`config.mk`:
```
export PLATFORM = ihp-sg13g2
export DESIGN_NAME = load_return_buffer
export DESIGN_NICKNAME = d
export VERILOG_FILES = /design/src/rtl/load_return_buffer.sv
export SDC_FILE = /design/constraint.sdc
export NUM_CORES = 1
export LEC_CHECK = 0
export ABC_AREA = 1
export BUFFER_PORTS_ARGS = -buffer_cell sg13g2_buf_2
export CAP_MARGIN = 5
export CORE_UTILIZATION = 25
export CTS_CLUSTER_SIZE = 6
export DETAILED_ROUTE_END_ITERATION = 12
export MAX_ROUTING_LAYER = Metal4
export PLACE_DENSITY = 0.48
export SYNTH_ARGS = -nofsm -noshare
export SYNTH_HDL_FRONTEND = slang
export SYNTH_SLANG_ARGS = --single-unit
```
`constraint.sdc`:
```
create_clock -name clk -period 2.3 [get_ports clk]
set_input_delay 0.46 -clock clk [delete_from_list [all_inputs] [get_ports clk]]
set_output_delay 0.46 -clock clk [all_outputs]
set_load 0.01 [all_outputs]
```
`src/rtl/load_return_buffer.sv`:
```
// load_return_buffer
//   Captures load responses from the d-cache. For each response it extracts
//   the addressed byte, halfword or word, sign- or zero-extends it, and
//   queues {tag, data} in a small FIFO. It presents the queued results in
//   order to the CDB arbiter under a valid/grant handshake. When the buffer
//   is nearly full it asks load issue to stall. A branch-mispredict flush
//   discards every queued result.
//
// Optional feature (macro LOAD_RET_BYPASS_EN):
//   When the FIFO is empty, an incoming response is presented on cdb_req_*
//   in the same cycle. If it is granted in that cycle, it is not stored.
//
// Ports:
//   clk, rst_n       clock; synchronous active-low reset
//   flush            discard all queued results (pointers return to 0)
//   ld_valid         d-cache response valid
//   ld_tag           ROB tag of the response
//   ld_word          raw aligned word from the d-cache
//   ld_size          0 = byte, 1 = half, 2/3 = word
//   ld_signed        1 = sign-extend, 0 = zero-extend
//   ld_byte_off      address bits [1:0] of the load
//   cdb_grant        arbiter accepts the presented result this cycle
//   cdb_req_valid    a result is presented
//   cdb_req_tag      tag of the presented result
//   cdb_req_data     extended data of the presented result
//   ld_stall_req     count >= DEPTH-1
//   count            number of queued entries
//   overflow         sticky: a response was dropped (cleared by reset only)

module load_return_buffer #(
  parameter int DEPTH      = 4,
  parameter int TAG_WIDTH  = 4,
  parameter int DATA_WIDTH = 32
) (
  input  logic                     clk,
  input  logic                     rst_n,
  input  logic                     flush,
  input  logic                     ld_valid,
  input  logic [TAG_WIDTH-1:0]     ld_tag,
  input  logic [DATA_WIDTH-1:0]    ld_word,
  input  logic [1:0]               ld_size,
  input  logic                     ld_signed,
  input  logic [1:0]               ld_byte_off,
  input  logic                     cdb_grant,
  output logic                     cdb_req_valid,
  output logic [TAG_WIDTH-1:0]     cdb_req_tag,
  output logic [DATA_WIDTH-1:0]    cdb_req_data,
  output logic                     ld_stall_req,
  output logic [$clog2(DEPTH):0]   count,
  output logic                     overflow
);

  localparam int DEPTH_BITS = $clog2(DEPTH);

  logic [DEPTH_BITS:0]   wr_ptr_q, wr_ptr_d;
  logic [DEPTH_BITS:0]   rd_ptr_q, rd_ptr_d;
  logic                  overflow_q, overflow_d;

  logic [TAG_WIDTH-1:0]  mem_tag  [DEPTH];
  logic [DATA_WIDTH-1:0] mem_data [DEPTH];

  logic                  empty, full, fifo_pop, push, drop;
  logic                  byp_taken;
  logic [DATA_WIDTH-1:0] ext_data;
  logic [7:0]            lane8;
  logic [15:0]           lane16;

  // Lane extraction and extension on the input side (little-endian).
  always_comb begin
    lane8    = ld_word[{ld_byte_off, 3'b000} +: 8];
    lane16   = ld_word[{ld_byte_off[1], 4'b0000} +: 16];
    ext_data = ld_word;
    case (ld_size)
      2'd0:    ext_data = {{(DATA_WIDTH-8){ld_signed & lane8[7]}}, lane8};
      2'd1:    ext_data = {{(DATA_WIDTH-16){ld_signed & lane16[15]}}, lane16};
      default: ext_data = ld_word;
    endcase
  end

  assign empty = (wr_ptr_q == rd_ptr_q);
  assign full  = (wr_ptr_q[DEPTH_BITS-1:0] == rd_ptr_q[DEPTH_BITS-1:0]) &&
                 (wr_ptr_q[DEPTH_BITS] != rd_ptr_q[DEPTH_BITS]);

  // A grant only pops a stored entry; a grant on a bypassed result
  // consumes the input instead of the FIFO.
  assign fifo_pop = !empty && cdb_grant;

`ifdef LOAD_RET_BYPASS_EN
  logic byp_active;
  assign byp_active = empty && ld_valid && !flush;
  assign byp_taken  = byp_active && cdb_grant;
`else
  assign byp_taken  = 1'b0;
`endif

  assign push = ld_valid && (!full || fifo_pop) && !byp_taken;
  assign drop = ld_valid && full && !fifo_pop;

  always_comb begin
    wr_ptr_d   = wr_ptr_q;
    rd_ptr_d   = rd_ptr_q;
    overflow_d = overflow_q || drop;
    if (flush) begin
      wr_ptr_d = '0;
      rd_ptr_d = '0;
    end else begin
      if (push)     wr_ptr_d = wr_ptr_q + 1'b1;
      if (fifo_pop) rd_ptr_d = rd_ptr_q + 1'b1;
    end
  end

  always_ff @(posedge clk) begin
    if (!rst_n) begin
      wr_ptr_q   <= '0;
      rd_ptr_q   <= '0;
      overflow_q <= 1'b0;
    end else begin
      wr_ptr_q   <= wr_ptr_d;
      rd_ptr_q   <= rd_ptr_d;
      overflow_q <= overflow_d;
    end
  end

  // Storage is not reset: the pointers alone decide what is valid.
  always_ff @(posedge clk) begin
    if (rst_n && !flush && push) begin
      mem_tag[wr_ptr_q[DEPTH_BITS-1:0]]  <= ld_tag;
      mem_data[wr_ptr_q[DEPTH_BITS-1:0]] <= ext_data;
    end
  end

  // The head output reads as zero while the buffer is empty, so the
  // reset values hold without resetting the storage.
  always_comb begin
    cdb_req_valid = !empty;
    cdb_req_tag   = '0;
    cdb_req_data  = '0;
    if (!empty) begin
      cdb_req_tag  = mem_tag[rd_ptr_q[DEPTH_BITS-1:0]];
      cdb_req_data = mem_data[rd_ptr_q[DEPTH_BITS-1:0]];
    end
`ifdef LOAD_RET_BYPASS_EN
    if (byp_active) begin
      cdb_req_valid = 1'b1;
      cdb_req_tag   = ld_tag;
      cdb_req_data  = ext_data;
    end
`endif
  end

  assign count        = wr_ptr_q - rd_ptr_q;
  assign ld_stall_req = (count >= (DEPTH_BITS+1)'(DEPTH - 1));
  assign overflow     = overflow_q;

endmodule

```
==> results.json, run 1 <==
{
  "end_kind": "output pin",
  "worstSkewPairLatency_ps": 370,
  "yosysWarnings": 1,
  "fanout_violations": 1,
  "fmax_ghz": 0.4742,
  "cts_tree": "done",
  "areaGrowthSynthToFinish_pct": 18.81,
  "numCtsBuffers": 49,
  "io_pins": 88,
  "hold_slack_ps": 247.8,
  "wl_microns": 35870,
  "max_cap_violations": 0,
  "antenna_found_initial": 0,
  "setup_viol": 0,
  "routed_via_density": 5.225,
  "ir_worst_vdd_mv": 30.00,
  "path_clk_slew_ps": 30,
  "power_mw": 7.784,
  "vias": 7231,
  "postCtsHoldBufs": 0,
  "fin_crit_sh": 0.9169,
  "cts_buffer_depth": 3,
  "synth_cells": 1055,
  "grt_use_total": 0.07871,
  "die_w_microns": 289.4,
  "place_ws_ps": 373.5,
  "drtAntennaViolNets": 0,
  "rsz0062_at_grt": "no",
  "die_area_sq_um": 83770,
  "worst_pin_slew_ps": 375.1,
  "htree_levels": 5,
  "taps": 0,
  "detail_route.first_pass.iterations": 4,
  "ys_ff_latch": 153,
  "drc": 0,
  "drive_gt1_frac": 0.2486,
  "fin_crit_ps": 2109,
  "syn_area_sq_um": 16180,
  "grt_pass1_vias": 7687,
  "place_inst": 1327,
  "fp-row-count": 66,
  "place_hpwl_microns": 28530,
  "critical_path_class": "flop to output pin",
  "status": "finished, violations left",
  "cts_root_buffer": "buf_8",
  "maxSlewHeadroom": 0.8504,
  "ys_dominant_reg_cell": "dfrbpq_1",
  "overflow": 0,
  "antenna_cells": 0,
  "drtIter0Drc": 254,
  "powerDensity_nw_per_um2": 404.8,
  "seq_area_frac_synth": 0.4632,
  "grt_pass1_wl_microns": 54140,
  "route.metal4.wl_microns": 1050,
  "cts.sinks": 153,
  "start_kind": "flop",
  "initial_utilization": 0.2555,
  "port_buffers": 87,
  "drv_slew": 0,
  "fin_cells": 1384,
  "critical_path_required_ps": 1840,
  "drt-metal2-wl_microns": 18930,
  "routabilityCongestion": 0.6212,
  "hold_viol": 0,
  "core_area_sq_um": 63350,
  "hold_class": "primary input to flop",
  "finalClockSkew_ps": 2.767,
  "yosysUniqueCellTypes": 27,
  "setup_slack_ps": 191.1,
  "violations": "max-fanout violations",
  "wl_metal3_microns": 15890,
  "nFillCells": 4345,
  "cp_max_fo": 8,
  "die_y_microns": 289.4,
  "nets": 1425,
  "grt_max_degree": 17,
  "syn-mean-instance-area_sq_um": 15.34,
  "cp.arrival_ps": 1650,
  "routedWlPerCell_microns": 25.92,
  "leakage_nw": 2837,
  "finalSetupTns_ps": 0
}
## Yosys cell counts, types with 18 or more instances
cell,instances,share of area
nand3_1,21,0.012
nor2_1,62,0.028
buf_1,22,0.0099
a22oi_1,40,0.027
o21ai_1,26,0.015
a21oi_1,57,0.032
dfrbpq_1,153,0.46
nand2_2,187,0.13
nand2_1,285,0.13
nand2b_1,30,0.017
buf_8,18,0.026
inv_1,70,0.024
mux2_1,36,0.040
## state kept, by name, indices dropped and copies added, names as in the netlist, named ones only
signal / flops
mem_data: 128
mem_tag: 16
overflow: 1
rd_ptr_q: 3
wr_ptr_q: 3
## per-stage QoR
| stage | util | instance area, sq um |
|---|---|---|
| final | 0.3035 | 19230 |
| after global routing | 0.3035 | 19230 |
| after CTS | 0.3034 | 19220 |
| after detailed placement | 0.2791 | 17680 |
| after global placement | 0.2791 | 17680 |
| after floorplan | - | 17290 |
## report_power, final
| part | switching, mW | total, mW | internal (mW) |
|---|---|---|---|
| combinational | 0.397 | 0.695 | 0.298 |
| sequential | 0.0930 | 4.08 | 3.99 |
| clock | 0.937 | 3.01 | 2.07 |
| total | 1.43 | 7.78 | 6.35 |
## placed cells by master (no fill, tap or decap), drive strengths merged
| master | n |
|---|---|
| tiehi | 153 |
| nand3 | 21 |
| dfrbpq | 153 |
| and2 | 1 |
| nand4 | 1 |
| nand2 | 472 |
| o21ai | 26 |
| xnor2 | 3 |
| mux2 | 36 |
| nor2 | 64 |
| nor2b | 3 |
| inv | 78 |
| a22oi | 40 |
| buf | 236 |
| nand2b | 31 |
| a21oi | 57 |
| nor3 | 5 |
| xor2 | 4 |
## layout make-up
class | instances | area (sq um) | share of cell area
inverters | 71 | 401.0 | 0.02085
flip-flops and latches | 153 | 7495 | 0.3898
tie cells | 153 | 1110 | 0.05775
clock inverters | 7 | 38.10 | 0.001982
multi-input cells | 764 | 7092 | 0.3688
repair buffers | 187 | 1588 | 0.08256
clock buffers | 49 | 1504 | 0.07822
## path summary, 6_finish.rpt
kind,from,to,slack [ps],depth (start not counted)
hold reg to reg,mem_data[2][6]$_DFFE_PP_,mem_data[2][6]$_DFFE_PP_,280,2
setup reg to reg,wr_ptr_q[1]$_SDFFE_PP0P_,mem_data[3][2]$_DFFE_PP_,680,9
setup / recovery,flop,cdb_req_data[0],190,7
hold / removal,rst_n,overflow$_SDFF_PN0_,250,3
## layer usage
layer	vias up	share of wire	GRT usage
Metal3	96	0.44	0.09205
Metal5	-	0	-
Metal4	0	0.029	0.003219
Metal2	3207	0.53	0.1372
Metal1	3928	-	-
## kinds of logic after synthesis
kind of cell | count (synthesis) | share of synthesized area
other cells | 1 | 0.0004485
simple gates | 598 | 0.3182
compound gates | 123 | 0.07334
buf+inv | 137 | 0.09822
mux | 36 | 0.04036
flops | 153 | 0.4632
xor+xnor | 7 | 0.006279
## critical path, cell delays in order, from the launching register on
cell      delay (ps)
dfrbpq_1         220
buf_1            190
buf_2            190
buf_1            220
mux2_1           210
a22oi_1           90
nor2_1            60
buf_2             90
## repair_timing
action	CTS	global route
endpoints found under the setup margin	0	16
setup buffers	0	1
resized for setup	0	1
No activity file was read; power rests on OpenSTA's default activity.
==> inputs of run 2 (changes only) <==
Settings changed: ABC_AREA 1 to unset, PLACE_DENSITY 0.48 to 0.49.
==> results.json, run 2 <==
{
  "violations": "max-fanout violations",
  "fin_cells": 1023,
  "drtIter0Drc": 221,
  "finalSetupTns_ps": 0,
  "finalClockSkew_ps": 4.832,
  "grt_use_metal4": 0,
  "fin_crit_ps": 2081,
  "cts_resized": 0,
  "comb_power_share": 0.077,
  "cp_slowest_cell": "dfrbpq_1",
  "netlist.area_leader.share": 0.5327,
  "yosysMostFrequentCell": "dfrbpq_1",
  "largest_reg_flops": 128,
  "die_y_microns": 272.2,
  "path_clk_slew_ps": 30,
  "drc": 0,
  "rsz0062_at_grt": "no",
  "final_cell_mix": "dfrbpq_1 (153), tiehi (153), nand2_1 (147)",
  "worstSkewPairLatency_ps": 370,
  "worst_pin_slew_ps": 488.3,
  "start_kind": "flop",
  "nFillCells": 3667,
  "synth_common_cells": "dfrbpq_1 (153), nand2_1 (147), o21ai_1 (138), and2_1 (38), mux4_1 (37)",
  "die_area_sq_um": 74110,
  "detail_route.first_pass.iterations": 4,
  "metal3_usage": 0.09849,
  "r2r_cells": 7,
  "wl_microns": 30030,
  "end_kind": "output pin",
  "ys_dominant_reg_cell": "dfrbpq_1",
  "clkPwrFrac": 0.391,
  "fin_crit_sh": 0.9048,
  "synth_cells": 704,
  "cts_setup_buffers": 1,
  "routed_via_density": 5.694,
  "cp.arrival_ps": 1620,
  "cp_max_fo": 8,
  "fp-row-count": 62,
  "syn_area_sq_um": 14070,
  "fmax_ghz": 0.4805,
  "taps": 0,
  "maxSlewHeadroom": 0.8052,
  "min_from": "rst_n",
  "critical_path_class": "flop to output pin",
  "setup_viol": 0,
  "hold_viol": 0,
  "numCtsBuffers": 49,
  "yosysUniqueCellTypes": 30,
  "p_int_mw": 6.334,
  "yosysWarnings": 1,
  "grt_pass1_vias": 6245,
  "routabilityCongestion": 0.6558,
  "setup_slack_ps": 218.9,
  "io_pins": 88,
  "timing.rr.end": "mem_data[0][23]$_DFFE_PP_",
  "path_cells": "buf_1 -> mux4_1 -> and2_1 -> buf_2",
  "min_to": "overflow$_SDFF_PN0_",
  "drtAntennaViolNets": 0,
  "fanout_violations": 1,
  "grt_pass1_wl_microns": 44700,
  "htree_levels": 5,
  "grtUsagemetal2": 0.1183,
  "critical_path_required_ps": 1840,
  "p_sw_mw": 1.329,
  "max_stage_delay_ps": 370,
  "place_inst": 966,
  "rr_startpoint": "wr_ptr_q[0]$_SDFFE_PP0P_",
  "antenna_found_initial": 0,
  "hold_depth": 3,
  "leakage_nw": 2470,
  "routedWlPerCell_microns": 29.36,
  "port_buffers": 87,
  "cts_buffer_depth": 3,
  "synth_area_leader_cell": "dfrbpq_1",
  "cts.sinks": 153,
  "synthTopCellsByArea": "dfrbpq_1 (53%), mux4_1 (10%), o21ai_1 (8.9%)",
  "power_mw": 7.666,
  "grt_use_total": 0.07431,
  "antenna_cells": 0,
  "place_ws_ps": 307.1,
  "status": "finished, violations left",
  "initial_utilization": 0.2537,
  "powerDensity_nw_per_um2": 443.0,
  "postCtsHoldBufs": 0,
  "areaGrowthSynthToFinish_pct": 22.98,
  "grt.busiest_layer": "Metal2",
  "switching_share": 0.1734,
  "cts_tree": "done",
  "cts_root_buffer": "buf_8",
  "rrSetupSlack_ps": 470,
  "place_hpwl_microns": 23530,
  "core_area_sq_um": 55460,
  "ir_worst_vdd_mv": 7.417,
  "drive_gt1_frac": 0.1613,
  "vias": 5825,
  "hold_class": "primary input to flop",
  "die_w_microns": 272.2,
  "max_cap_violations": 0,
  "overflow": 0,
  "grt_max_degree": 17,
  "syn-mean-instance-area_sq_um": 19.99,
  "seq_area_frac_synth": 0.5327,
  "drv_slew": 0,
  "ys_ff_latch": 153,
  "nets": 1064,
  "seq_power_share": 0.532
}
-- run 2: cell types whose count changed after synthesis, sizes merged, moves of 8 or more --
cell    previous run  this run
a21o               0         9
a21oi             57        17
a221oi             0        16
a22oi             40         0
and2               1        38
inv               71         7
mux2              36        24
mux4               0        37
nand2            472       147
nand2b            31         3
nand3             21         6
nor2              64        13
nor2b              3        11
o21ai             26       138
-- run 2: worst max-delay path by stage --
stage / slack, ps / depth (start not counted) / endpoint / start
6_report: 220 / 4 / cdb_req_data[1] / flop
5_1_grt: 110 / 4 / cdb_req_data[4] / flop
4_1_cts: 170 / 4 / cdb_req_data[1] / flop
3_5_place_dp: 310 / 5 / cdb_req_data[20] / wr_ptr_q[0]$_SDFFE_PP0P_
3_3_place_gp: 330 / 8 / mem_data[0][21]$_DFFE_PP_ / cdb_grant
2_1_floorplan: 910 / 6 / mem_data[0][3]$_DFFE_PP_ / ld_size[0]
-- run 2: power by group through the flow --
stage / Sequential [mW] / Clock, mW / Combinational, mW
after floorplan: 4.08 / 0 / 0.419
after global placement: 4.11 / 0 / 0.594
after detailed placement: 4.11 / 0 / 0.595
after CTS: 4.08 / 3.04 / 0.600
after global routing: 4.10 / 3.18 / 0.665
final: 4.08 / 3.00 / 0.589
-- run 2: kinds of logic (layout without fill, tap and decap cells) --
group,count (synthesis),count (layout),synth area share
AND/OR/NAND/NOR,229,229,0.1304
AO/OA/AOI/OAI,180,180,0.1284
flip-flops,153,153,0.5327
buffers and inverters,69,236,0.06538
multiplexers,61,61,0.1313
XOR/XNOR,11,11,0.01135
other,1,153,0.0005158
-- run 2: critical path: cells and delay by family, from the launching register on --
kind / cells / cell delay [ps]
multiplexers: 1 / 360
AND/OR/NAND/NOR: 1 / 110
flip-flops: 1 / 370
buffers and inverters: 2 / 420
-- run 2: cell type report --
cell class	instances	area (sq um)	area share
tie cells	153	1110	0.06417
repair buffers	173	1468	0.08483
clock inverters	7	38.10	0.002202
multi-input cells	481	5648	0.3264
clock buffers	49	1504	0.08692
flip-flops and latches	153	7495	0.4332
inverters	7	39.92	0.002307
-- run 2: metrics by stage --
step	util	hold WS [ps]	area [sq um]
final	0.3120	259.6	17300
after global routing	0.3120	229.7	17300
after CTS	0.3120	226.8	17300
after detailed placement	0.2839	275.5	15750
after global placement	0.2839	271.2	15750
after floorplan	-	262.1	15170
-- run 2: layer usage --
| layer | vias to the layer above | wire (microns) |
|---|---|---|
| Metal1 | 3115 | - |
| Metal2 | 2678 | 15030 |
| Metal3 | 32 | 14820 |
| Metal4 | 0 | 189 |
| Metal5 | - | 0 |
==> inputs of run 3 (changes only) <==
Settings changed: PLACE_DENSITY 0.49 to unset.
==> results.json, run 3 (synthesis gave the netlist of run 2 again) <==
{
  "cts_resized": 0,
  "max_stage_delay_ps": 360,
  "taps": 0,
  "postCtsHoldBufs": 0,
  "drtAntennaViolNets": 0,
  "critPathMostFrequentCell": "buf_2",
  "drv_slew": 0,
  "fmax_ghz": 0.4769,
  "leakage_nw": 2479,
  "die_w_microns": 272.2,
  "cts_tree": "done",
  "routabilityCongestion": 0.6511,
  "numCtsBuffers": 49,
  "setup_viol": 0,
  "fp-row-count": 62,
  "overflow": 0,
  "min_from": "rst_n",
  "maxSlewHeadroom": 0.7850,
  "fin_crit_sh": 0.9118,
  "largest_reg_flops": 128,
  "nFillCells": 3617,
  "power_mw": 7.677,
  "finalSetupTns_ps": 0,
  "drive_gt1_frac": 0.1711,
  "seqCellArea_sq_um": 7495,
  "cts.sinks": 153,
  "cp_slowest_cell": "dfrbpq_1",
  "cts_root_buffer": "buf_8",
  "fin_cells": 1023,
  "violations": "max-fanout violations",
  "io_pins": 88,
  "powerDensity_nw_per_um2": 442.7,
  "route.metal4.wl_microns": 866,
  "cp.arrival_ps": 1640,
  "cp_top_family": "buffers and inverters",
  "routedWlPerCell_microns": 29.42,
  "finalClockSkew_ps": 8.849,
  "end_kind": "output pin",
  "start_kind": "flop",
  "antenna_found_initial": 0,
  "rr_startpoint": "wr_ptr_q[1]$_SDFFE_PP0P_",
  "vias": 5880,
  "worst_pin_slew_ps": 539.0,
  "place_hpwl_microns": 23910,
  "cp_max_fo": 8,
  "core_area_sq_um": 55460,
  "routed_via_density": 5.748,
  "max_cap_violations": 0,
  "path_buf_inv": 3,
  "fanout_violations": 1,
  "die_area_sq_um": 74110,
  "hold_viol": 0,
  "rsz0062_at_grt": "no",
  "grt_max_degree": 17,
  "areaGrowthSynthToFinish_pct": 23.25,
  "critical_path_class": "flop to output pin",
  "cts_buffer_depth": 3,
  "path_clk_slew_ps": 30,
  "detail_route.first_pass.iterations": 4,
  "status": "finished, violations left",
  "port_buffers": 87,
  "ir_worst_vdd_mv": 8.155,
  "initial_utilization": 0.2537,
  "nets": 1064,
  "drt-metal2-wl_microns": 15590,
  "grt_use_total": 0.07427,
  "fin_crit_ps": 2097,
  "die_y_microns": 272.2,
  "hold_class": "primary input to flop",
  "rrSetupSlack_ps": 430,
  "path_cells": "buf_2 -> buf_2 -> mux4_1 -> and2_1 -> buf_2",
  "drtIter0Drc": 249,
  "hold_slack_ps": 249.8,
  "place_inst": 964,
  "drc": 0,
  "worstSkewPairLatency_ps": 370,
  "multi_input_area_sq_um": 5648,
  "wl_metal3_microns": 13640,
  "antenna_cells": 0,
  "critical_path_required_ps": 1840,
  "final_cell_mix": "dfrbpq_1 (153), tiehi (153), nand2_1 (147)",
  "wl_microns": 30100,
  "htree_levels": 5,
  "grt_pass1_vias": 6283,
  "grt_pass1_wl_microns": 45250
}
-- run 3: worst reg2reg max path, delay by kind of cell, from the launching register on --
kind	cells	stage delay, ps
and+or+nand+nor	3	740
buffers and inverters	2	490
DFF	1	270
xor gates and xnor gates	1	180
AOI/OAI and AO/OA	1	50
-- run 3: worst paths after layout --
| kind | endpoint | cells past startpoint |
|---|---|---|
| max | cdb_req_data[19] | 5 |
| min reg2reg | mem_data[2][26]$_DFFE_PP_ | 2 |
| max reg2reg | mem_data[2][20]$_DFFE_PP_ | 7 |
| min | overflow$_SDFF_PN0_ | 3 |
-- run 3: where the power goes --
group	switching, mW	internal (mW)
Sequential	0.101	3.99
Clock	0.923	2.07
Combinational	0.313	0.279
Total	1.34	6.34
-- run 3: cell type report --
type | instances | share of cell area
Timing Repair Buffer | 173 | 0.08684
Clock inverter | 7 | 0.002197
Sequential cell | 153 | 0.4322
Multi-Input combinational cell | 481 | 0.3257
Inverter | 7 | 0.002302
Clock buffer | 49 | 0.08673
Tie cell | 153 | 0.06403
-- run 3: timing repair --
action | in CTS | in global routing
hold endpoints to repair | 0 | 0
endpoints found under the setup margin | 6 | 0
setup buffers | 3 | 0
-- run 3: through the flow --
stage / util / setup WS [ps] / cell area (sq um)
2_1_floorplan: - / 906.6 / 15170
3_3_place_gp: 0.2844 / 356.6 / 15770
3_5_place_dp: 0.2844 / 378.0 / 15770
4_1_cts: 0.3127 / 145.4 / 17340
5_1_grt: 0.3127 / 76.75 / 17340
6_report: 0.3127 / 203.0 / 17340
-- run 3: metal layers --
metal,global-route usage,part of all wire
Metal2,0.1277,0.52
Metal3,0.09031,0.45
Metal4,0.0006961,0.029
Metal5,-,0
